## src/rtl/ascon_wave_buffer_if.sv

```systemverilog
// Bus bundle between the ASCON datapath / fsm_uart side and the wave buffer.
// The slave modport is the buffer's view and the master modport is the driver's view.
interface ascon_wave_buffer_if #(
    parameter int NWORDS = 23,
    parameter int WORD_W = 64
);
    localparam int CNT_W = $clog2(NWORDS + 1);

    logic                       init_i;
    logic                       wr_en_i;
    logic [WORD_W-1:0]          wr_data_i;
    logic                       rd_start_i;
    logic                       byte_ready_i;
    logic [7:0]                 byte_o;
    logic                       byte_valid_o;
    logic                       busy_o;
    logic                       done_o;
    logic                       full_o;
    logic                       overflow_o;
    logic [CNT_W-1:0]           count_o;
    logic [NWORDS*WORD_W-1:0]   wave_o;

    modport slave (
        input  init_i, wr_en_i, wr_data_i, rd_start_i, byte_ready_i,
        output byte_o, byte_valid_o, busy_o, done_o, full_o, overflow_o, count_o, wave_o
    );

    modport master (
        output init_i, wr_en_i, wr_data_i, rd_start_i, byte_ready_i,
        input  byte_o, byte_valid_o, busy_o, done_o, full_o, overflow_o, count_o, wave_o
    );
endinterface

```

## src/rtl/ascon_wave_buffer.sv

```systemverilog
// Word accumulator for the ASCON wave: shifts words in from the right, exposes the
// whole buffer in parallel and can stream it out byte by byte (oldest word first)
// over a valid/ready handshake.
module ascon_wave_buffer #(
    parameter int NWORDS    = 23,
    parameter int WORD_W    = 64,
    parameter int MSB_FIRST = 1
) (
    input  logic               clock_i,
    input  logic               resetb_i,
    ascon_wave_buffer_if.slave bus
);
    localparam int TOT_W = NWORDS * WORD_W;
    localparam int BPW   = WORD_W / 8;
    localparam int BP_W  = (BPW > 1) ? $clog2(BPW) : 1;
    localparam int WP_W  = (NWORDS > 1) ? $clog2(NWORDS) : 1;
    localparam int CNT_W = $clog2(NWORDS + 1);

    localparam logic [BP_W-1:0]  LAST_BP = BP_W'(BPW - 1);
    localparam logic [CNT_W-1:0] MAX_CNT = CNT_W'(NWORDS);

    localparam logic [1:0] ST_IDLE  = 2'd0;
    localparam logic [1:0] ST_DRAIN = 2'd1;
    localparam logic [1:0] ST_DONE  = 2'd2;

    logic [1:0]        state_reg,    state_next;
    logic [TOT_W-1:0]  wave_reg,     wave_next;
    logic [CNT_W-1:0]  count_reg,    count_next;
    logic              overflow_reg, overflow_next;
    logic [WP_W-1:0]   word_ptr_reg, word_ptr_next;
    logic [BP_W-1:0]   byte_ptr_reg, byte_ptr_next;
    logic [7:0]        byte_reg,     byte_next;
    logic              valid_reg,    valid_next;

    logic [WORD_W-1:0] word_arr [NWORDS];
    logic [7:0]        lane_arr [BPW];
    logic [WP_W-1:0]   sel_wp;
    logic [BP_W-1:0]   sel_bp;
    logic [BP_W-1:0]   lane;
    logic [WORD_W-1:0] sel_word;
    logic [7:0]        sel_byte;
    logic              accept_wr;
    logic              drop_wr;
    logic              last_byte;
    logic              xfer;

    // word k of the buffer is the k-th WORD_W slice counted from the LSBs
    for (genvar gi = 0; gi < NWORDS; gi++) begin : g_words
        assign word_arr[gi] = wave_reg[gi*WORD_W +: WORD_W];
    end

    // byte lanes of the word currently selected for output
    for (genvar gi = 0; gi < BPW; gi++) begin : g_lanes
        assign lane_arr[gi] = sel_word[gi*8 +: 8];
    end

    assign accept_wr = (state_reg == ST_IDLE) && bus.wr_en_i && (count_reg < MAX_CNT);
    assign drop_wr   = bus.wr_en_i && !accept_wr;
    assign last_byte = (word_ptr_reg == '0) && (byte_ptr_reg == LAST_BP);
    assign xfer      = valid_reg && bus.byte_ready_i;

    // pointer of the byte to load next: the oldest byte when starting, else the successor
    always_comb begin
        sel_wp = word_ptr_reg;
        sel_bp = byte_ptr_reg + BP_W'(1);
        if (state_reg == ST_IDLE) begin
            sel_wp = WP_W'(count_reg - CNT_W'(1));
            sel_bp = '0;
        end else if (byte_ptr_reg == LAST_BP) begin
            sel_wp = word_ptr_reg - WP_W'(1);
            sel_bp = '0;
        end
    end

    assign sel_word = word_arr[sel_wp];
    assign lane     = (MSB_FIRST != 0) ? (LAST_BP - sel_bp) : sel_bp;
    assign sel_byte = lane_arr[lane];

    // next-state logic: init clears everything, otherwise write path and drain FSM
    always_comb begin
        state_next    = state_reg;
        wave_next     = wave_reg;
        count_next    = count_reg;
        overflow_next = overflow_reg;
        word_ptr_next = word_ptr_reg;
        byte_ptr_next = byte_ptr_reg;
        byte_next     = byte_reg;
        valid_next    = valid_reg;
        if (bus.init_i) begin
            state_next    = ST_IDLE;
            wave_next     = '0;
            count_next    = '0;
            overflow_next = 1'b0;
            word_ptr_next = '0;
            byte_ptr_next = '0;
            byte_next     = '0;
            valid_next    = 1'b0;
        end else begin
            if (accept_wr) begin
                wave_next  = (wave_reg << WORD_W) | TOT_W'(bus.wr_data_i);
                count_next = count_reg + CNT_W'(1);
            end else if (drop_wr) begin
                overflow_next = 1'b1;
            end
            case (state_reg)
                ST_IDLE: begin
                    if (bus.rd_start_i) begin
                        if (count_reg != '0) begin
                            // a word shifted in on the start cycle moves the oldest word up by one
                            state_next    = ST_DRAIN;
                            valid_next    = 1'b1;
                            byte_next     = sel_byte;
                            word_ptr_next = accept_wr ? WP_W'(count_reg) : sel_wp;
                            byte_ptr_next = '0;
                        end else begin
                            state_next = ST_DONE;
                        end
                    end
                end
                ST_DRAIN: begin
                    if (xfer) begin
                        if (last_byte) begin
                            valid_next = 1'b0;
                            state_next = ST_DONE;
                        end else begin
                            byte_next     = sel_byte;
                            word_ptr_next = sel_wp;
                            byte_ptr_next = sel_bp;
                        end
                    end
                end
                ST_DONE: begin
                    state_next = ST_IDLE;
                end
                default: begin
                    state_next = ST_IDLE;
                    valid_next = 1'b0;
                end
            endcase
        end
    end

    // state registers with synchronous active-low reset
    always_ff @(posedge clock_i) begin
        if (!resetb_i) begin
            state_reg    <= ST_IDLE;
            wave_reg     <= '0;
            count_reg    <= '0;
            overflow_reg <= 1'b0;
            word_ptr_reg <= '0;
            byte_ptr_reg <= '0;
            byte_reg     <= '0;
            valid_reg    <= 1'b0;
        end else begin
            state_reg    <= state_next;
            wave_reg     <= wave_next;
            count_reg    <= count_next;
            overflow_reg <= overflow_next;
            word_ptr_reg <= word_ptr_next;
            byte_ptr_reg <= byte_ptr_next;
            byte_reg     <= byte_next;
            valid_reg    <= valid_next;
        end
    end

    assign bus.byte_o       = byte_reg;
    assign bus.byte_valid_o = valid_reg;
    assign bus.busy_o       = (state_reg == ST_DRAIN);
    assign bus.done_o       = (state_reg == ST_DONE);
    assign bus.full_o       = (count_reg == MAX_CNT);
    assign bus.overflow_o   = overflow_reg;
    assign bus.count_o      = count_reg;
    assign bus.wave_o       = wave_reg;
endmodule

```

## src/flat_wrapper.sv

```systemverilog
// flat-port wrapper written by rule: the top's interface ports become plain ports
module ascon_wave_buffer_flat 
#(
    parameter int NWORDS    = 23,
    parameter int WORD_W    = 64,
    parameter int MSB_FIRST = 1
)
  (clock_i, resetb_i, bus_init_i, bus_wr_en_i, bus_wr_data_i, bus_rd_start_i, bus_byte_ready_i, bus_byte_o, bus_byte_valid_o, bus_busy_o, bus_done_o, bus_full_o, bus_overflow_o, bus_count_o, bus_wave_o);
  ascon_wave_buffer_if #(.NWORDS(NWORDS), .WORD_W(WORD_W)) bus_i ();
  input  logic clock_i;
  input  logic resetb_i;
  input wire logic [$bits(bus_i.init_i)-1:0] bus_init_i;
  input wire logic [$bits(bus_i.wr_en_i)-1:0] bus_wr_en_i;
  input wire logic [$bits(bus_i.wr_data_i)-1:0] bus_wr_data_i;
  input wire logic [$bits(bus_i.rd_start_i)-1:0] bus_rd_start_i;
  input wire logic [$bits(bus_i.byte_ready_i)-1:0] bus_byte_ready_i;
  output wire logic [$bits(bus_i.byte_o)-1:0] bus_byte_o;
  output wire logic [$bits(bus_i.byte_valid_o)-1:0] bus_byte_valid_o;
  output wire logic [$bits(bus_i.busy_o)-1:0] bus_busy_o;
  output wire logic [$bits(bus_i.done_o)-1:0] bus_done_o;
  output wire logic [$bits(bus_i.full_o)-1:0] bus_full_o;
  output wire logic [$bits(bus_i.overflow_o)-1:0] bus_overflow_o;
  output wire logic [$bits(bus_i.count_o)-1:0] bus_count_o;
  output wire logic [$bits(bus_i.wave_o)-1:0] bus_wave_o;
  assign bus_i.init_i = bus_init_i;
  assign bus_i.wr_en_i = bus_wr_en_i;
  assign bus_i.wr_data_i = bus_wr_data_i;
  assign bus_i.rd_start_i = bus_rd_start_i;
  assign bus_i.byte_ready_i = bus_byte_ready_i;
  assign bus_byte_o = bus_i.byte_o;
  assign bus_byte_valid_o = bus_i.byte_valid_o;
  assign bus_busy_o = bus_i.busy_o;
  assign bus_done_o = bus_i.done_o;
  assign bus_full_o = bus_i.full_o;
  assign bus_overflow_o = bus_i.overflow_o;
  assign bus_count_o = bus_i.count_o;
  assign bus_wave_o = bus_i.wave_o;
  ascon_wave_buffer #(.NWORDS(NWORDS), .WORD_W(WORD_W), .MSB_FIRST(MSB_FIRST)) u_core (.clock_i(clock_i), .resetb_i(resetb_i), .bus(bus_i));
endmodule
```

## config.mk

```make
export PLATFORM = ihp-sg13g2
export DESIGN_NAME = ascon_wave_buffer_flat
export DESIGN_NICKNAME = d
export VERILOG_FILES = /design/src/rtl/ascon_wave_buffer_if.sv /design/src/rtl/ascon_wave_buffer.sv /design/src/flat_wrapper.sv
export SDC_FILE = /design/constraint.sdc
export NUM_CORES = 2
export LEC_CHECK = 0
export ABC_AREA = 1
export BUFFER_PORTS_ARGS = -buffer_cell sg13g2_buf_2
export CORE_MARGIN = 25
export CORE_UTILIZATION = 45
export CTS_CLUSTER_DIAMETER = 60
export CTS_CLUSTER_SIZE = 4
export DETAILED_ROUTE_END_ITERATION = 12
export GPL_ROUTABILITY_DRIVEN = 0
export PLACE_DENSITY_LB_ADDON = 0.3
export SYNTH_ARGS = -nofsm -noshare
export SYNTH_HDL_FRONTEND = slang
export SYNTH_SLANG_ARGS = --single-unit
```

## constraint.sdc

```tcl
create_clock -name clock_i -period 5.57 [get_ports clock_i]
set_clock_uncertainty 0.2 [all_clocks]
set_input_delay 0.557 -clock clock_i [delete_from_list [all_inputs] [get_ports clock_i]]
set_output_delay 0.557 -clock clock_i [all_outputs]
set_load 0.02 [all_outputs]
```

==> run summary <==
status - finished with violations
failing checks - fanout limit
Worst path depth - 20
initial antenna violation count - 7
I/O Buffers - 1559
delay-heaviest family, CP - simple AND/OR/NAND/NOR gates
Mapped Cells - 9582
reg2reg start - u_core.state_reg[0]
Most common cell on crit path - buf_1
final instance area - 188100 µm²
Reg power frac - 43.3%
Initial Util - 45.21%
Final min period - 3848 ps
final setup fails - 0
Net Sw Frac - 21.69%
Slew headroom - 68.85%
Crit-path slowest cell - nand4_1
max cap viols - 0
Metal3 GRT Util - 29.45%
crit path capture - u_core.bus.byte_o[2]
DRC - 0
gr ovfl total - 0
worst setup path category - flop to flop
Cell variety after synth - 32
Metal4 track demand over resource - 4.286%
antenna-violating nets left - 0
Area after DPL - 165800 µm²
GRT Overall Usage - 18.91%
Hold WC Path Type - flop to flop
Crit path arrival time - 3990 ps
Combinational Power Share - 10.2%
Ys Warns - 1
CP endpoint kind - flop
Tcrit/Tclk final - 69.08%
reg2reg setup slack - 1720 ps
crit path max fanout - 8
clk root buf - buf_16
Worst-Skew Late Latency - 470 ps
Critical path origin - u_core.state_reg[0]
area grow syn2layout - 30.84%
mux cell area share after synthesis - 0%
most frequent cells in the layout - a21oi_1 (1836), o21ai_1 (1720), buf_2 (1566)
max reg flops - 1472
P_sw - 7813 µW
# clock sinks - 1497
PwrDens - 191.5 nW/µm²
register bit count reported by yosys - 1497
Worst path max stage delay - 650 ps
worst reg2reg path depth - 20
simple logic cell fraction of the synthesized area - 13.82%
post-synthesis compound-gate area fraction - 23.11%
Worst IR Drop VDD - 7378 µV
detailed-route wire length per cell - 43.05 µm
most used flip-flop cell after synthesis - dfrbpq_1
WL final - 582500 µm
number of global-route vias before repair - 79742
internal power - 28200 µW
Final HPWL DP - 488500 µm
DIE AREA - 378400 µm²
tap cell count - 0
RSZ-0062 raised after global routing - false
wire length on Metal2 - 252000 µm
DR vias - 88048
nets@finish - 13581
Slew Viols, Final - 0
CP Cell Sequence - nor2_2 > buf_1 > inv_4 > buf_1 > nand3_1 > nand2_2 > buf_1 > buf_1 > buf_1 > buf_1 > buf_1 > buf_1 > nand2_1 > nand3_1 > nand4_1 > nand3_1 > nand2_1 > nand3_1 > nand3_1 > a21oi_2
Setup TNS Final - 0 ps
Metal2 usage - 43.19%
Buf+Inv Stages, Crit Path - 9
Mapped Area - 143700 µm²
required time worst endpoint - 5710 ps
Floorplan Core Area - 317900 µm²
Avg Inst Size Synth - 15.00 µm²
max-fanout violation count - 1
global-route wire length before repair - 772400 µm
GRT Max-Usage Layer - Metal2
post-CTS sizing - 0
clock-pin slew on the worst setup and hold paths - 20 ps
startpoint types - flop
register area share after synthesis - 51.02%
XOR/XNOR share of the synthesized area - 0.01010%
# rows - 149
Fmax - 259.9 MHz
vias per cell - 6.508
Metal3 wire length - 251300 µm
largest net degree at the start of global routing - 17
postcts setup bufs - 0
CTS tree - done
cts bufs inserted - 460
Metal4 WL - 73420 µm
leading cell type in the layout, fill and taps excluded - a21oi_1
Reg-to-Reg End - u_core.bus.byte_o[2]
largest family of logic cells by synthesized area - compound AO/OA/AOI/OAI gates
die span in y - 615.2 µm
1st-iter DRT viols - 10428
H-tree depth - 6
Pre-antenna DRT Iters - 8
Clk pwr share - 46.6%
clk buf depth - 4
die extent in x - 615.2 µm
Final Power - 36020 µW
fraction of layout instances using a drive strength above 1 - 15.89%
IO Pins - 1560
Worst-Margin Slew - 781.0 ps
Static Leakage - 9.349 µW
Fin. Hold Viols - 0
[cells in the mapped netlist (57+ instances only)]
cell type  instances  share of area [%]
inv_1           1030                3.9
a21oi_1         1836                 12
nor2_1           563                2.8
buf_2            270                1.7
dfrbpq_1        1497                 51
o21ai_1         1720                 11
nand2_1         1417                7.2
buf_1            309                1.6
nor2b_1           70               0.44
nor3_1           103               0.65
nor2_2            57               0.43
buf_8            171                2.8
nand3_1          313                2.0
[logic make-up (layout without fill, tap and decap cells)]
| group | after synthesis | in the layout |
|---|---|---|
| simple gates | 2565 | 2565 |
| xor+xnor | 1 | 1 |
| other cells | 1 | 1498 |
| buf+inv | 1885 | 4335 |
| flops | 1497 | 1497 |
| compound gates | 3633 | 3633 |
[metrics by stage]
step / setup slack [ps] / instances / util, % / hold WS, ps
after global routing: 1495 / 13528 / 59.15 / 115.1
after global placement: 1823 / 12984 / 52.16 / 79.02
final: 1722 / 13529 / 59.15 / 104.2
after floorplan: 3641 / 11078 / - / 99.80
after CTS: 1780 / 13528 / 59.15 / 96.43
after detailed placement: 1805 / 12984 / 52.16 / 93.39
[layer usage]
| metal | vias up | share of wire [%] |
|---|---|---|
| Metal4 | 353 | 13 |
| Metal2 | 41942 | 43 |
| Metal5 | - | 0.98 |
| Metal1 | 39407 | - |
| Metal3 | 6346 | 43 |
[power by group through the flow]
stage	Clock (µW)	Combinational, µW	Sequential, µW
after global routing	17100	3930	15600
after CTS	16600	3550	15600
after detailed placement	0	3500	15700
final	16800	3670	15600
after floorplan	0	2260	15700
after global placement	0	3460	15600
[worst reg2reg max path, stage by stage, from the launching register on]
cell	delay, ps
dfrbpq_1	220
nor2_2	80
buf_1	160
inv_4	60
buf_1	170
nand3_1	140
nand2_2	220
buf_1	190
buf_1	200
buf_1	210
buf_1	210
buf_1	170
buf_1	170
nand2_1	70
nand3_1	50
nand4_1	650
nand3_1	130
nand2_1	90
nand3_1	40
nand3_1	200
a21oi_2	90
[layout make-up]
type | instances | area, µm²
multi-input cells | 6199 | 53100
tie cells | 1497 | 10860
flip-flops and latches | 1497 | 73340
repair buffers | 2817 | 23890
inverters | 1039 | 5690
clock buffers | 465 | 21090
clock inverters | 14 | 85.28
diodes | 1 | 5.443
fillers | 17005 | 129900
[worst min-delay path by stage]
stage                            start                 endpoint  cells after the start
4_1_cts                     bus_init_i   u_core.bus.wave_o[452]                      4
3_3_place_gp     u_core.bus.overflow_o    u_core.bus.overflow_o                      2
5_1_grt        u_core.bus.wave_o[1410]  u_core.bus.wave_o[1410]                      2
6_report         u_core.bus.overflow_o    u_core.bus.overflow_o                      2
3_5_place_dp   u_core.bus.wave_o[1410]  u_core.bus.wave_o[1410]                      2
2_1_floorplan   u_core.byte_ptr_reg[2]   u_core.byte_ptr_reg[2]                      2
[what timing repair did]
action	4_1_cts	5_1_grt
hold endpoints to repair	65	0
endpoints found under the setup margin	0	0
hold buffers	65	0
Note: power is estimated with default switching activity, not from simulation.
